$ cat config.mk
export PLATFORM = ihp-sg13g2
export DESIGN_NAME = jesd_tx_seq
export DESIGN_NICKNAME = d
export VERILOG_FILES = /design/src/rtl/jesd_tx_pkg.sv /design/src/rtl/jesd_lmfc_cnt.sv /design/src/rtl/jesd_tx_seq.sv
export SDC_FILE = /design/constraint.sdc
export NUM_CORES = 1
export LEC_CHECK = 0
export ABC_AREA = 0
export BUFFER_PORTS_ARGS = -buffer_cell sg13g2_buf_2
export CELL_PAD_IN_SITES_DETAIL_PLACEMENT = 1
export CELL_PAD_IN_SITES_GLOBAL_PLACEMENT = 1
export CORE_MARGIN = 20
export CORE_UTILIZATION = 44
export CTS_CLUSTER_SIZE = 4
export DETAILED_ROUTE_END_ITERATION = 10
export HOLD_SLACK_MARGIN = 0.02
export PLACE_DENSITY = 0.76
export SETUP_SLACK_MARGIN = 0.1
export SYNTH_ARGS = -nofsm -noshare
export SYNTH_HDL_FRONTEND = slang
export SYNTH_SLANG_ARGS = --single-unit
$ cat constraint.sdc
create_clock -name clk -period 1.29 [get_ports clk]
set_input_delay 0.1935 -clock clk [delete_from_list [all_inputs] [get_ports clk]]
set_output_delay 0.1935 -clock clk [all_outputs]
set_load 0.01 [all_outputs]
$ cat src/rtl/jesd_tx_pkg.sv
// Shared JESD204B transmit definitions: control-character octets and sequencer state encoding.
package jesd_tx_pkg;

    typedef enum logic [1:0] {
        ST_CGS  = 2'd0,
        ST_ILAS = 2'd1,
        ST_DATA = 2'd2
    } state_t;

    localparam logic [7:0] K28_0 = 8'h1C;  // /R/ multiframe start
    localparam logic [7:0] K28_3 = 8'h7C;  // /A/ multiframe end
    localparam logic [7:0] K28_4 = 8'h9C;  // /Q/ config data follows
    localparam logic [7:0] K28_5 = 8'hBC;  // /K/ comma
    localparam logic [7:0] K28_7 = 8'hFC;  // /F/ frame end

endpackage

$ cat src/rtl/jesd_lmfc_cnt.sv
// Free-running octet-in-multiframe counter with a registered LMFC marker.
module jesd_lmfc_cnt #(
    parameter int FK = 32,
    parameter int W  = (FK > 1) ? $clog2(FK) : 1
) (
    input  logic         clk,
    input  logic         rst,
    output logic [W-1:0] oc,
    output logic         last,
    output logic         lmfc
);

    assign last = (oc == W'(FK - 1));

    always_ff @(posedge clk or posedge rst) begin
        if (rst) begin
            oc   <= '0;
            lmfc <= 1'b0;
        end else begin
            oc   <= last ? '0 : oc + W'(1);
            lmfc <= (oc == '0);
        end
    end

endmodule

$ cat src/rtl/jesd_tx_seq.sv
// JESD204B transmit link sequencer (CGS -> ILAS -> DATA) feeding an 8b10b encoder ROM.
// Define JESD_CHAR_REPLACE_EN to enable frame/multiframe-end character replacement in DATA.
module jesd_tx_seq
    import jesd_tx_pkg::*;
#(
    parameter int F       = 1,
    parameter int K       = 32,
    parameter int ILAS_MF = 4
) (
    input  logic       clk,
    input  logic       rst,
    input  logic       i_sync_n,
    input  logic [7:0] i_data,
    output logic       o_data_rdy,
    output logic [7:0] o_addr,
    output logic       o_k,
    output logic       o_rd_en,
    output logic [1:0] o_state,
    output logic       o_lmfc
);

    localparam int FK  = F * K;
    localparam int OCW = (FK > 1) ? $clog2(FK) : 1;

    logic [OCW-1:0] oc;
    logic           oc_last;
    logic [7:0]     oc_octet;
    state_t         state;
    logic [7:0]     mf;
    logic [7:0]     data_oct;
    logic           data_k;

    jesd_lmfc_cnt #(
        .FK (FK),
        .W  (OCW)
    ) u_lmfc (
        .clk  (clk),
        .rst  (rst),
        .oc   (oc),
        .last (oc_last),
        .lmfc (o_lmfc)
    );

    assign oc_octet = 8'(oc);
    assign o_state  = state;

`ifdef JESD_CHAR_REPLACE_EN
    localparam int FW = (F > 1) ? $clog2(F) : 1;

    logic [FW-1:0] fc;
    logic          frame_end;
    logic [7:0]    prev;

    assign frame_end = (fc == FW'(F - 1));

    // Frame position tracker; F divides F*K so it stays aligned with oc.
    always_ff @(posedge clk or posedge rst) begin
        if (rst) begin
            fc <= '0;
        end else begin
            fc <= frame_end ? '0 : fc + FW'(1);
        end
    end

    // Holds the unreplaced last octet of the previous frame; zero outside DATA.
    always_ff @(posedge clk) begin
        if (state != ST_DATA) begin
            prev <= 8'h00;
        end else if (frame_end) begin
            prev <= i_data;
        end
    end

    always_comb begin
        data_oct = i_data;
        data_k   = 1'b0;
        if (frame_end && (i_data == prev)) begin
            data_k   = 1'b1;
            data_oct = oc_last ? K28_3 : K28_7;
        end
    end
`else
    assign data_oct = i_data;
    assign data_k   = 1'b0;
`endif

    always_ff @(posedge clk or posedge rst) begin
        if (rst) begin
            state      <= ST_CGS;
            mf         <= 8'd0;
            o_addr     <= 8'h00;
            o_k        <= 1'b0;
            o_rd_en    <= 1'b0;
            o_data_rdy <= 1'b0;
        end else begin
            o_rd_en <= 1'b1;
            // Loss of SYNC~ drops straight back to comma emission, no LMFC alignment.
            if ((state != ST_CGS) && !i_sync_n) begin
                state      <= ST_CGS;
                mf         <= 8'd0;
                o_addr     <= K28_5;
                o_k        <= 1'b1;
                o_data_rdy <= 1'b0;
            end else begin
                case (state)
                    ST_CGS: begin
                        o_addr <= K28_5;
                        o_k    <= 1'b1;
                        mf     <= 8'd0;
                        if (i_sync_n && oc_last) begin
                            state <= ST_ILAS;
                        end
                    end
                    ST_ILAS: begin
                        if (oc == '0) begin
                            o_addr <= K28_0;
                            o_k    <= 1'b1;
                        end else if (oc_last) begin
                            o_addr <= K28_3;
                            o_k    <= 1'b1;
                        end else if ((mf == 8'd1) && (oc == OCW'(1))) begin
                            o_addr <= K28_4;
                            o_k    <= 1'b1;
                        end else begin
                            o_addr <= oc_octet;
                            o_k    <= 1'b0;
                        end
                        if (oc_last) begin
                            if (mf == 8'(ILAS_MF - 1)) begin
                                state      <= ST_DATA;
                                o_data_rdy <= 1'b1;
                            end else begin
                                mf <= mf + 8'd1;
                            end
                        end
                    end
                    ST_DATA: begin
                        o_addr     <= data_oct;
                        o_k        <= data_k;
                        o_data_rdy <= 1'b1;
                    end
                    default: begin
                        state      <= ST_CGS;
                        o_addr     <= K28_5;
                        o_k        <= 1'b1;
                        o_data_rdy <= 1'b0;
                    end
                endcase
            end
        end
    end

endmodule

After elaboration in Yosys (flattened, before gate mapping) --
Index checks and enable logic that the tools add are counted. W data, S select, Z words.
Word-level totals: input port bits 11, logic and storage cells 57, flip-flop bits (word level) 27, output and inout bits 14
Operators by class: eq/ne operators 12, reductions and logical operators 11, add/sub/neg operators 2, muxes and demuxes 24
Operators by type and width (count):
- $mux W8 | 7
- $pmux W8 S2 | 2
- $ne A3 B3 Y1 const B | 4
- $add A8 B1 Y8 const B | 1
- $eq A8 B1 Y1 const B | 1
- $eq A8 B2 Y1 const B | 1
- $mux W2 | 4
- $mux W1 | 7
- $pmux W2 S3 | 1
- $reduce_and A3 Y1 | 2
- $add A5 B1 Y5 const B | 1
- $eq A5 B1 Y1 const B | 1
- $eq A5 B5 Y1 const B | 1
- $logic_not A5 Y1 | 1
- $mux W5 | 1
- $ne A2 B2 Y1 const B | 2
- $reduce_and A4 Y1 | 1
- $logic_and A1 B1 Y1 | 3
- $pmux W1 S3 | 1
- $reduce_bool A3 Y1 | 1
- $eq A2 B1 Y1 const B | 1
- $eq A2 B2 Y1 const B | 1
- $logic_not A2 Y1 | 1
- $pmux W1 S2 | 1
- other kinds (2) | 2

Longest topological paths before layout --
Gate-level depths: netlist of the first run.
word-level depth 7, gate-level depth with buffers 7, depth with buffers taken out 5

Hierarchy --
A second synthesis of the first run with hierarchy kept.
Second synthesis, totals: cells, all modules 140, area, all modules 2389.4 µm²
Modules (own cells, without submodules):
- jesd_tx_seq | sequential area each 1028.8 µm², cells each 121, area an instance 1953.9 µm², times used 1
- jesd_lmfc_cnt | sequential area each 293.9 µm², cells each 19, area an instance 435.5 µm², times used 1

Worst setup path before layout of the first run --
Ideal clock, no wire load.
path type register to register, start register u_lmfc.oc[2], end register mf[2], setup time 0.127 ns, data required time 1.163 ns, stages on the path, launching flop included 7, data arrival time 0.954 ns, path slack 0.209 ns, buffers on the path 1, period minus slack after synthesis 1.081 ns, path through dfrbpq_1 > nand3_1 > nor2_2 > and4_2 > buf_8 > nand4_1 > o21ai_1
Between the ends: cells in the longest elaborated chain, start to end 3
RTL lines:
- from (decl) | line jesd_lmfc_cnt.sv:8 | output logic [W-1:0] oc,
- from (signal assigned) | line jesd_lmfc_cnt.sv:20 | oc <= last ? '0 : oc + W'(1);
- $eq A5 B5 Y1 | line jesd_lmfc_cnt.sv:13 | assign last = (oc == W'(FK - 1));
- $ne A3 B3 Y1 (no line)
- $reduce_and A3 Y1 (no line)
- to (signal assigned) | line jesd_tx_seq.sv:133 | mf <= mf + 8'd1;
- to (decl) | line jesd_tx_seq.sv:29 | logic [7:0] mf;
Every way passes these cells. A chain may end at the register's enable or synchronous reset.

Worst setup path in the final report of the first run --
start register u_lmfc.oc[2], end register mf[4]
The elaborated chain is that of the path after synthesis.

==> impl_metrics.csv, run 1 <==
group,metric,value,unit
cells_and_area,n_antenna_cell,0,
worst_setup_path,crit_path_top_delay_cell,"dfrbpq_2",
floorplan,initial_utilization,48.3,%
worst_setup_path,crit-reg2reg-launch,"u_lmfc.oc[2]",
timing,max_freq,853,MHz
timing,skew,0.00668,ns
synthesis,synthesis.area,2410,um2
worst_setup_path,cp-start-kind,"register",
timing,setup_violations,0,
grt,grt.total_usage,5.31,%
floorplan,tapCellCount,0,
worst_hold_path,hp-start,"i_data[1]",
worst_setup_path,critPathLaunch,"u_lmfc.oc[2]",
timing,drv_fanout,0,
pwr,pwr-share-comb,2.2,%
worst_setup_path,crit_type,"reg2reg",
pwr,p_int,1.25,mW
cells_and_area,multi_input_area,931,um2
cells_and_area,seq_area,1330,um2
worst_setup_path,worstPathRequired,1.36,ns
run,drv.max_cap_violation_count,0,
cts,cts_root_buffer,"buf_4",
pwr,pwr-share-seq,75.6,%
pwr,pwr-share-clk,22.2,%
drt,ant_nets,0,
synthesis,ys_types,29,
synthesis,synth_common_cells,"27 x dfrbpq_1, 17 x inv_1, 12 x nor2_1",
pwr,ir_drop,3630,uV
worst_setup_path,r2r_cells,6,
worst_setup_path,ff2ff_setup_slack,0.12,ns
cells_and_area,num-fill-cells,349,
timing,maxSlewViolCount,0,
placement,io_buffer_count,24,
timing,timing.setup.tns,0,ns
floorplan,die-area,13000,um2
grt,overflow,0,
cts,cts.reportedPaths.clkPinSlew,0.05,ns
cts,hold_buffers,0,
floorplan,core,5000,um2
pwr,switching_share,13.5,%
cells_and_area,areaGrowthSynthToFinish,18.1,%
placement,dp_hpwl,3.60,mm
synthesis,yosys_warnings,1,
synthesis,ys_top_cells_by_area,"dfrbpq_1 55%, inv_1 3.8%, a21oi_1 3.8%",
floorplan,rows,18,
timing,tightest_slew,0.233,ns
grt,grt_pass1_vias,1173,
cts,cts_buffers,5,
synthesis,ys_seq_area_share,54.9,%
synthesis,ys.flop_type,"dfrbpq_1",
grt,antenna_found_initial,0,
cts,cts_tree,"done",
grt,grt_first_pass_wirelength,7.51,mm
grt,grt_max_degree,9,
synthesis,yosysTopAreaCell,"dfrbpq_1",
drt,firstDrtPassIters,4,
run_status,status,"completed",
synthesis,postSynthCellCount,143,
drt,wirelength,4.77,mm
placement,place_congestion,0.453,
floorplan,die_x,114,um
worst_setup_path,cp_max_fo,8,
cts,cts_buffer_depth,2,
floorplan,io_pins,25,
cells_and_area,finalInstanceArea,2850,um2
cts,clock_latency,0.20,ns
synthesis,yosys.area.top_type_share,54.9,%
drt,first_iter_violations,61,
timing,fin_crit,1.17,ns
drt,drt_drc_violations_left,0,
drt,vias_per_cell,6.01,
worst_setup_path,critPathMaxStageDelay,0.23,ns
drt,vias,1166,
timing,timing.max_slew.rel_slack,90.7,%
pwr,powerDensity,508,nW/um2
drt,wl_per_cell,24.6,um
synthesis,syn_nets,154,
timing,final-hold-violation-count,0,
placement,post_dp_cell_area,2680,um2
pwr,p_switching,196,uW
cells_and_area,drive_gt1_share,21.6,%
synthesis,ys_ff_latch,27,
worst_hold_path,hold_class,"in2reg",
cts,htree_levels,2,
worst_setup_path,critPathCaptureType,"register",
synthesis,synth_most_common_cell,"dfrbpq_1",
floorplan,die_h,114,um
worst_setup_path,endpoint,"mf[4]",
cells_and_area,layout.nets,206,
worst_setup_path,crit_chain,"nand3_1 > nor2_2 > and4_2 > buf_2 > a21oi_1 > o21ai_1",
timing,rsz0062_at_grt,"true",
cts,cts_num_sinks,27,
synthesis,avgSynthCellArea,16.9,um2
timing,post-route-period-util,90.9,%
worst_setup_path,rr_endpoint,"mf[4]",
pwr,leakagePower,126,nW
worst_setup_path,critPathArrivalTime,1.24,ns
==> state kept, by name (all words and copies together) (netlist names) <==
register and count:
o_addr 8, o_state 2, u_lmfc.lmfc 1, o_rd_en 1, o_k 1, mf 8
u_lmfc.oc 5, o_data_rdy 1
==> area by class of cell <==
cell class                      instances  share of cell area, %
Clock buffer                            5                   2.55
Clock inverter                          1                  0.191
Tie cell                                1                  0.255
Sequential cell                        27                   46.7
Inverter                               17                   3.25
Multi-Input combinational cell         94                   32.7
Timing Repair Buffer                   49                   14.4
==> cell families (layout without fill, tap and decap cells) <==
logic type                count (synthesis)  after routing  share of synthesized area, %
other                                     1              1                         0.301
and+or+nand+nor                          61             61                          23.6
xor gates and xnor gates                  5              5                          3.01
AOI/OAI and AO/OA                        28             28                          11.5
DFF                                      27             27                          54.9
buffers and inverters                    21             72                          6.77
==> how the worst min path moves through the flow <==
stage | endpoint | slack [ns] | depth (start not counted)
after floorplan | o_addr[5] | 0.26 | 1
after global placement | u_lmfc.oc[3] | 0.31 | 1
after detailed placement | u_lmfc.oc[2] | 0.33 | 1
after CTS | o_addr[1] | 0.16 | 3
after global routing | o_addr[1] | 0.16 | 3
final | o_addr[1] | 0.16 | 3
==> timing repair <==
item,CTS,global route
resized for setup,1,9
setup buffers,0,8
endpoints found under the setup margin,6,10
pin swaps,1,3
==> metrics by stage <==
stage	setup slack [ns]	hold slack, ns	util, %	std cells	power [mW]
2_1_floorplan	0.209	0.259	-	143	1.12
3_3_place_gp	0.125	0.310	53.7	180	1.14
3_5_place_dp	0.0684	0.330	53.7	180	1.14
4_1_cts	0.108	0.162	55.3	186	1.46
5_1_grt	0.0396	0.161	57.0	194	1.49
6_report	0.118	0.164	57.0	194	1.45
==> power groups by stage <==
stage | registers (mW) | logic (mW) | clock network [mW]
5_1_grt | 1.09 | 0.0366 | 0.365
3_5_place_dp | 1.11 | 0.0328 | 0
3_3_place_gp | 1.11 | 0.0314 | 0
2_1_floorplan | 1.11 | 0.0118 | 0
4_1_cts | 1.09 | 0.0328 | 0.331
6_report | 1.09 | 0.0325 | 0.321
==> worst max-delay path: cells and delay by family, from the launching register on <==
| family | cells | cell delay, ns |
|---|---|---|
| simple gates | 3 | 0.50 |
| flops | 1 | 0.23 |
| compound gates | 2 | 0.17 |
| buf+inv | 1 | 0.14 |
==> routing by layer <==
| layer | vias to the layer above | global-route usage [%] | routed length [um] | part of all wire, % |
|---|---|---|---|---|
| Metal1 | 611 | - | - | - |
| Metal2 | 541 | 14.4 | 2670 | 56 |
| Metal3 | 14 | 7.72 | 2000 | 42 |
| Metal4 | 0 | 0 | 99 | 2.1 |
| Metal5 | - | 0 | 0 | 0 |
==> cell usage in the layout, fill, tap and decap left out, drive strengths merged <==
cell type | synthesis | layout
nand3b | 4 | 4
xnor2 | 3 | 3
or2 | 3 | 3
nand4 | 6 | 6
nor3 | 8 | 8
nor2 | 13 | 13
nand2b | 2 | 2
a221oi | 1 | 1
buf | 4 | 54
dfrbpq | 27 | 27
o21ai | 9 | 9
nor2b | 3 | 3
nand2 | 11 | 11
inv | 17 | 18
nand3 | 6 | 6
and2 | 1 | 1
a22oi | 6 | 6
nor4 | 2 | 2
a21oi | 10 | 10
and3 | 1 | 1
and4 | 1 | 1
tiehi | 1 | 1
xor2 | 2 | 2
a21o | 2 | 2
(Power assumes the default switching activity.)
==> inputs of run 2 (changes only) <==
--- a/config.mk
+++ b/config.mk
@@ -14,7 +14,8 @@
 export CTS_CLUSTER_SIZE = 4
 export DETAILED_ROUTE_END_ITERATION = 10
 export HOLD_SLACK_MARGIN = 0.02
-export PLACE_DENSITY = 0.76
+export PLACE_DENSITY = 0.84
+export RECOVER_POWER = 25
 export SETUP_SLACK_MARGIN = 0.1
 export SYNTH_ARGS = -nofsm -noshare
 export SYNTH_HDL_FRONTEND = slang
==> run 2 against run 1 <==
Effect of this change:
- register-to-register slack barely moved
- clock skew rose by 0.00052 ns
- utilization rose by 0.65 points
- global-route usage rose by 0.29 points
- total power fell by 0.42%
- routed wire length rose by 6.8%
- critical path depth rose by 1
- setup slack improved by 0.0089 ns
- critical path type unchanged
- largest power group unchanged
- count of clock-buffer cells in the layout did not move
- combinational power barely moved
- non-clock buffer count rose by 4
- first-iteration DRC count rose by 16%
- critical endpoint is now mf[3]
==> impl_metrics.csv, run 2 (same netlist as run 1, synthesis figures left out) <==
group,metric,value,unit
cts,cts.reportedPaths.clkPinSlew,0.05,ns
timing,maxSlewViolCount,0,
placement,dp_hpwl,3.96,mm
grt,grt_max_degree,9,
drt,route.metal4.wl,176,um
cells_and_area,layout.nets,210,
timing,tightest_slew,0.250,ns
worst_setup_path,worstPathRequired,1.37,ns
pwr,ir_drop,5300,uV
cells_and_area,final_cell_mix,"29 x buf_2, 24 x dfrbpq_1, 24 x buf_1, 18 x inv_1, 11 x nor2_1",
worst_setup_path,crit_path_top_delay_cell,"dfrbpq_2",
drt,drt_drc_violations_left,0,
timing,post-route-period-util,90.2,%
floorplan,initial_utilization,48.3,%
pwr,leakagePower,122,nW
floorplan,io_pins,25,
timing,setup_violations,0,
worst_setup_path,critPathMaxStageDelay,0.21,ns
timing,skew,0.00720,ns
cts,hold_buffers,0,
cells_and_area,num-fill-cells,356,
worst_hold_path,hp-start,"i_data[3]",
cells_and_area,top_regs,"mf: 8 flops, o_addr: 8 flops, u_lmfc.oc: 5 flops",
worst_setup_path,critPathArrivalTime,1.25,ns
timing,rsz0062_at_grt,"true",
worst_setup_path,crit-reg2reg-launch,"mf[3]",
drt,ant_nets,0,
drt,wl_metal3,2.07,mm
timing,max_freq,859,MHz
worst_setup_path,crit_type,"reg2reg",
drt,wl_per_cell,25.7,um
drt,vias_per_cell,6.18,
cells_and_area,drive_gt1_share,22.7,%
cts,cts_root_buffer,"buf_4",
timing,timing.setup.tns,0,ns
grt,grt_first_pass_wirelength,7.77,mm
run,drv.max_cap_violation_count,0,
worst_hold_path,worstHoldPathCells,3,
grt,overflow,0,
timing,final-hold-violation-count,0,
floorplan,die-area,13000,um2
cells_and_area,n_antenna_cell,0,
placement,place_congestion,0.521,
grt,grt.total_usage,5.60,%
worst_setup_path,r2r_cells,7,
cells_and_area,areaGrowthSynthToFinish,19.5,%
cts,cts_buffers,5,
drt,wl_metal2,2.84,mm
placement,io_buffer_count,24,
cells_and_area,layout_commonest_cell,"buf_2",
timing,fin_crit,1.16,ns
grt,antenna_found_initial,0,
cts,cts_tree,"done",
cts,clock_latency,0.20,ns
worst_setup_path,cp-start-kind,"register",
drt,first_iter_violations,71,
floorplan,rows,18,
cts,htree_levels,2,
worst_hold_path,holdPathEnd,"o_addr[3]",
floorplan,die_x,114,um
worst_setup_path,critPathCaptureType,"register",
floorplan,tapCellCount,0,
floorplan,core,5000,um2
pwr,powerDensity,500,nW/um2
cts,cts_buffer_depth,2,
worst_setup_path,rr_endpoint,"mf[3]",
drt,firstDrtPassIters,4,
worst_setup_path,ff2ff_setup_slack,0.13,ns
drt,wirelength,5.09,mm
grt,grt_pass1_vias,1216,
worst_hold_path,hold_class,"in2reg",
floorplan,die_h,114,um
worst_setup_path,cp_max_fo,7,
worst_setup_path,crit_chain,"nor4_2 > nand4_1 > buf_2 > and4_2 > buf_1 > a21oi_1 > o21ai_1",
run_status,status,"completed",
cts,cts_num_sinks,27,
drt,vias,1224,
pwr,fin_total_pwr,1.44,mW
timing,drv_fanout,0,
timing,timing.max_slew.rel_slack,90.0,%
-- run 2: cell types whose count changed in the layout (fill, tap and decap cells not counted) --
cell	delta
buf_1	+2
buf_2	+3
buf_4	-1
dfrbpq_1	+1
dfrbpq_2	-1
nand2_1	-1
nand2_2	+1
nor2_1	-1
nor2_2	+1
-- run 2: power breakdown --
part	total [mW]	switching (mW)	internal (mW)
clock	0.315	0.169	0.146
sequential	1.09	0.000180	1.09
combinational	0.0328	0.0198	0.0130
total	1.44	0.189	1.25
-- run 2: cell type report --
type	count	area, um2	share of cell area, %
clock buffers	5	72.6	2.52
repair buffers	53	437	15.2
multi-input cells	94	938	32.6
clock inverters	1	5.44	0.189
inverters	17	92.5	3.21
flip-flops and latches	27	1330	46.1
tie cells	1	7.26	0.252
-- run 2: metrics by stage --
step	cells	util, %	hold WS, ns	cell area (um2)	setup slack [ns]
6_report	198	57.7	0.177	2880	0.126
5_1_grt	198	57.7	0.164	2880	0.0458
4_1_cts	188	55.6	0.167	2780	0.0920
3_5_place_dp	181	53.8	0.329	2690	0.0756
3_3_place_gp	181	53.8	0.309	2690	0.183
2_1_floorplan	143	-	0.259	2410	0.209
-- run 2: metal layers --
| metal | share of wire, % | vias up | global-route usage [%] |
|---|---|---|---|
| Metal1 | - | 621 | - |
| Metal2 | 56 | 572 | 15.2 |
| Metal3 | 41 | 31 | 8.09 |
| Metal4 | 3.5 | 0 | 0 |
| Metal5 | 0 | - | 0 |
-- run 2: worst max-delay path by stage --
stage | startpoint | to | slack, ns | depth (start not counted)
2_1_floorplan | u_lmfc.oc[2] | mf[2] | 0.21 | 6
3_3_place_gp | mf[3] | mf[2] | 0.18 | 6
3_5_place_dp | u_lmfc.oc[2] | mf[3] | 0.08 | 6
4_1_cts | u_lmfc.oc[2] | mf[3] | 0.09 | 6
5_1_grt | mf[3] | mf[6] | 0.05 | 7
6_report | mf[3] | mf[3] | 0.13 | 7
-- run 2: what timing repair did --
| item | CTS | global route |
|---|---|---|
| pin swaps | 2 | 4 |
| gates resized for setup | 1 | 10 |
| setup buffers | 1 | 10 |
| setup endpoints to repair | 5 | 8 |
-- run 2: critical path: cells and delay by family, from the launching register on --
kind / cells / cell delay, ns
simple gates: 3 / 0.46
flops: 1 / 0.21
buf+inv: 2 / 0.21
compound gates: 2 / 0.17
==> inputs of run 3 (changes only) <==
--- a/config.mk
+++ b/config.mk
@@ -19,4 +19,5 @@
 export SETUP_SLACK_MARGIN = 0.1
 export SYNTH_ARGS = -nofsm -noshare
 export SYNTH_HDL_FRONTEND = slang
+export SYNTH_HIERARCHICAL = 1
 export SYNTH_SLANG_ARGS = --single-unit
==> run 3 against run 2 <==
Effect of this change:
- setup slack lost 0.012 ns
- area after synthesis decreased by 0.90%
- fmax fell by 1.1%
- die area decreased by 0.59%
- clock skew shrank 0.00071 ns
- critical endpoint is now o_data_rdy
- largest power group unchanged
==> impl_metrics.csv, run 3 <==
group,metric,value,unit
run_status,status,"completed",
grt,overflow,0,
floorplan,io_pins,25,
pwr,pwr-share-comb,2.1,%
timing,setup_violations,0,
synthesis,ys_ff_latch,27,
pwr,p_int,1.25,mW
drt,drt_drc_violations_left,0,
drt,wl_metal2,2.83,mm
synthesis,ys_types,30,
drt,vias_per_cell,6.14,
cells_and_area,layout_commonest_cell,"dfrbpq_1",
timing,skew,0.00649,ns
pwr,powerDensity,515,nW/um2
worst_setup_path,critPathCaptureType,"register",
synthesis,yosysTopAreaCell,"dfrbpq_1",
timing,rsz0062_at_grt,"true",
cts,cts_buffers,5,
cells_and_area,areaGrowthSynthToFinish,17.2,%
cts,htree_levels,2,
pwr,ir_drop,2560,uV
grt,grt_pass1_vias,1186,
synthesis,avgSynthCellArea,17.1,um2
drt,firstDrtPassIters,4,
floorplan,initial_utilization,47.8,%
run,drv.max_cap_violation_count,0,
cells_and_area,layout.nets,195,
timing,max_freq,850,MHz
synthesis,synth_common_cells,"27 x dfrbpq_1, 16 x o21ai_1, 12 x nand2_1",
grt,grt_busiest_layer,"Metal2",
synthesis,ys_seq_area_share,55.4,%
pwr,pwr-share-seq,75.5,%
floorplan,core,5000,um2
synthesis,ys.flop_type,"dfrbpq_1",
synthesis,ys_top_cells_by_area,"dfrbpq_1 55%, o21ai_1 6.1%, nand2_1 3.6%",
placement,dp_hpwl,3.72,mm
timing,timing.max_slew.rel_slack,88.6,%
cells_and_area,drive_gt1_share,19.7,%
floorplan,die-area,12900,um2
pwr,pwr-share-clk,22.4,%
cts,cts_tree,"done",
worst_setup_path,critPathMaxStageDelay,0.27,ns
grt,grt.total_usage,5.39,%
worst_setup_path,crit_chain,"nor4_2 > and4_2 > and2_1 > a21oi_1 > o21ai_1",
timing,final-hold-violation-count,0,
cells_and_area,final_cell_mix,"27 x dfrbpq_1, 22 x buf_2, 19 x buf_1, 16 x o21ai_1, 12 x nand2_1",
grt,gr-usage-metal3,7.58,%
cells_and_area,top_regs,"mf: 8 flops, o_addr: 8 flops, u_lmfc/oc: 5 flops",
floorplan,die_h,114,um
drt,wl_per_cell,26.2,um
synthesis,yosys_warnings,4,
pwr,fin_total_pwr,1.44,mW
cts,clock_latency,0.20,ns
cts,cts_root_buffer,"buf_4",
synthesis,syn_nets,151,
cells_and_area,n_antenna_cell,0,
cells_and_area,stdcell_count,183,
timing,maxSlewViolCount,0,
grt,globalRoutemetal4Util,0,%
cts,cts_num_sinks,27,
placement,io_buffer_count,24,
drt,wl_metal3,1.88,mm
timing,tightest_slew,0.285,ns
grt,antenna_found_initial,0,
grt,grt_max_degree,9,
synthesis,yosys.area.top_type_share,55.4,%
timing,post-route-period-util,91.2,%
cts,cts_buffer_depth,2,
drt,vias,1123,
drt,route.metal4.wl,91,um
worst_hold_path,hold_class,"in2reg",
placement,dp.cells,174,
drt,first_iter_violations,31,
synthesis,postSynthCellCount,140,
grt,grt_use_metal2,14.9,%
worst_setup_path,critPathArrivalTime,1.23,ns
placement,place_congestion,0.453,
worst_setup_path,crit_path_top_delay_cell,"and4_2",
pwr,p_switching,196,uW
worst_setup_path,crit_type,"reg2reg",
grt,grt_first_pass_wirelength,7.58,mm
worst_setup_path,cp-start-kind,"register",
floorplan,die_x,114,um
drt,ant_nets,0,
synthesis,synth_most_common_cell,"dfrbpq_1",
timing,drv_fanout,0,
synthesis,synthesis.area,2390,um2
worst_setup_path,worstPathRequired,1.35,ns
drt,wirelength,4.80,mm
worst_setup_path,cp_max_fo,4,
timing,fin_crit,1.18,ns
floorplan,tapCellCount,0,
cts,cts.reportedPaths.clkPinSlew,0.05,ns
pwr,leakagePower,131,nW
floorplan,rows,18,
pwr,switching_share,13.6,%
-- run 3: changes by cell type after synthesis, moves of 3 or more --
cell	before	now
nor2_1	12	8
inv_1	17	10
nand2b_1	2	5
o21ai_1	9	16
nor3_1	8	5
nor2b_1	3	7
-- run 3: layout make-up --
class	instances	area [um2]
clock buffers	5	72.6
clock inverters	1	5.44
fillers	346	2200
inverters	10	54.4
multi-input cells	97	978
flip-flops and latches	27	1320
tie cells	1	7.26
repair buffers	42	361
-- run 3: kinds of logic (layout without fill, tap and decap cells) --
kind of cell / count (synthesis) / count (layout) / synth area share, %
AO/OA/AOI/OAI: 31 / 31 / 12.3
XOR/XNOR: 5 / 5 / 3.04
buffers and inverters: 15 / 58 / 4.63
flip-flops: 27 / 27 / 55.4
multiplexers: 1 / 1 / 0.759
other: 1 / 1 / 0.304
AND/OR/NAND/NOR: 60 / 60 / 23.6
-- run 3: layer usage --
metal / share of wire, % / vias to the layer above
Metal4: 1.9 / 0
Metal1: - / 591
Metal3: 39 / 17
Metal5: 0 / -
Metal2: 59 / 515
-- run 3: power groups by stage --
| stage | Combinational [mW] | Sequential, mW | Clock, mW |
|---|---|---|---|
| after floorplan | 0.0124 | 1.10 | 0 |
| after global placement | 0.0291 | 1.10 | 0 |
| after detailed placement | 0.0303 | 1.10 | 0 |
| after CTS | 0.0306 | 1.09 | 0.327 |
| after global routing | 0.0328 | 1.09 | 0.357 |
| final | 0.0300 | 1.09 | 0.323 |
-- run 3: timing repair --
| item | in CTS | in global routing |
|---|---|---|
| setup endpoints to repair | 10 | 10 |
| hold buffers | 0 | 0 |
| gates resized for setup | 2 | 4 |
| setup buffers | 1 | 2 |
| pin swaps | 1 | 3 |
-- run 3: worst paths after layout --
path / from / end / slack [ns] / cells past startpoint
worst max-delay path: mf[4] / o_data_rdy / 0.11 / 5
worst min-delay path: i_data[0] / o_addr[0] / 0.18 / 3
worst max register to register: mf[4] / o_data_rdy / 0.11 / 5
worst min register to register: mf[6] / mf[6] / 0.34 / 1
max in group asynchronous: rst / mf[7] / 0.64 / 3
min in group asynchronous: rst / u_lmfc/oc[0] / 0.33 / 2
-- run 3: critical path, delay by kind of cell, from the launching register on --
kind,cells,cell delay (ns)
simple gates,3,0.63
flops,1,0.20
compound gates,2,0.19
-- run 3: through the flow --
step	setup WS (ns)	cell area [um2]	TNS (ns)	utilization, %	hold WS (ns)
after floorplan	0.116	2390	0	-	0.282
after global placement	0.139	2660	0	53.2	0.306
after detailed placement	-0.0118	2660	-0.0118	53.2	0.318
after CTS	0.0879	2780	0	55.6	0.178
after global routing	0.0380	2800	0	56.1	0.188
final	0.114	2800	0	56.1	0.179
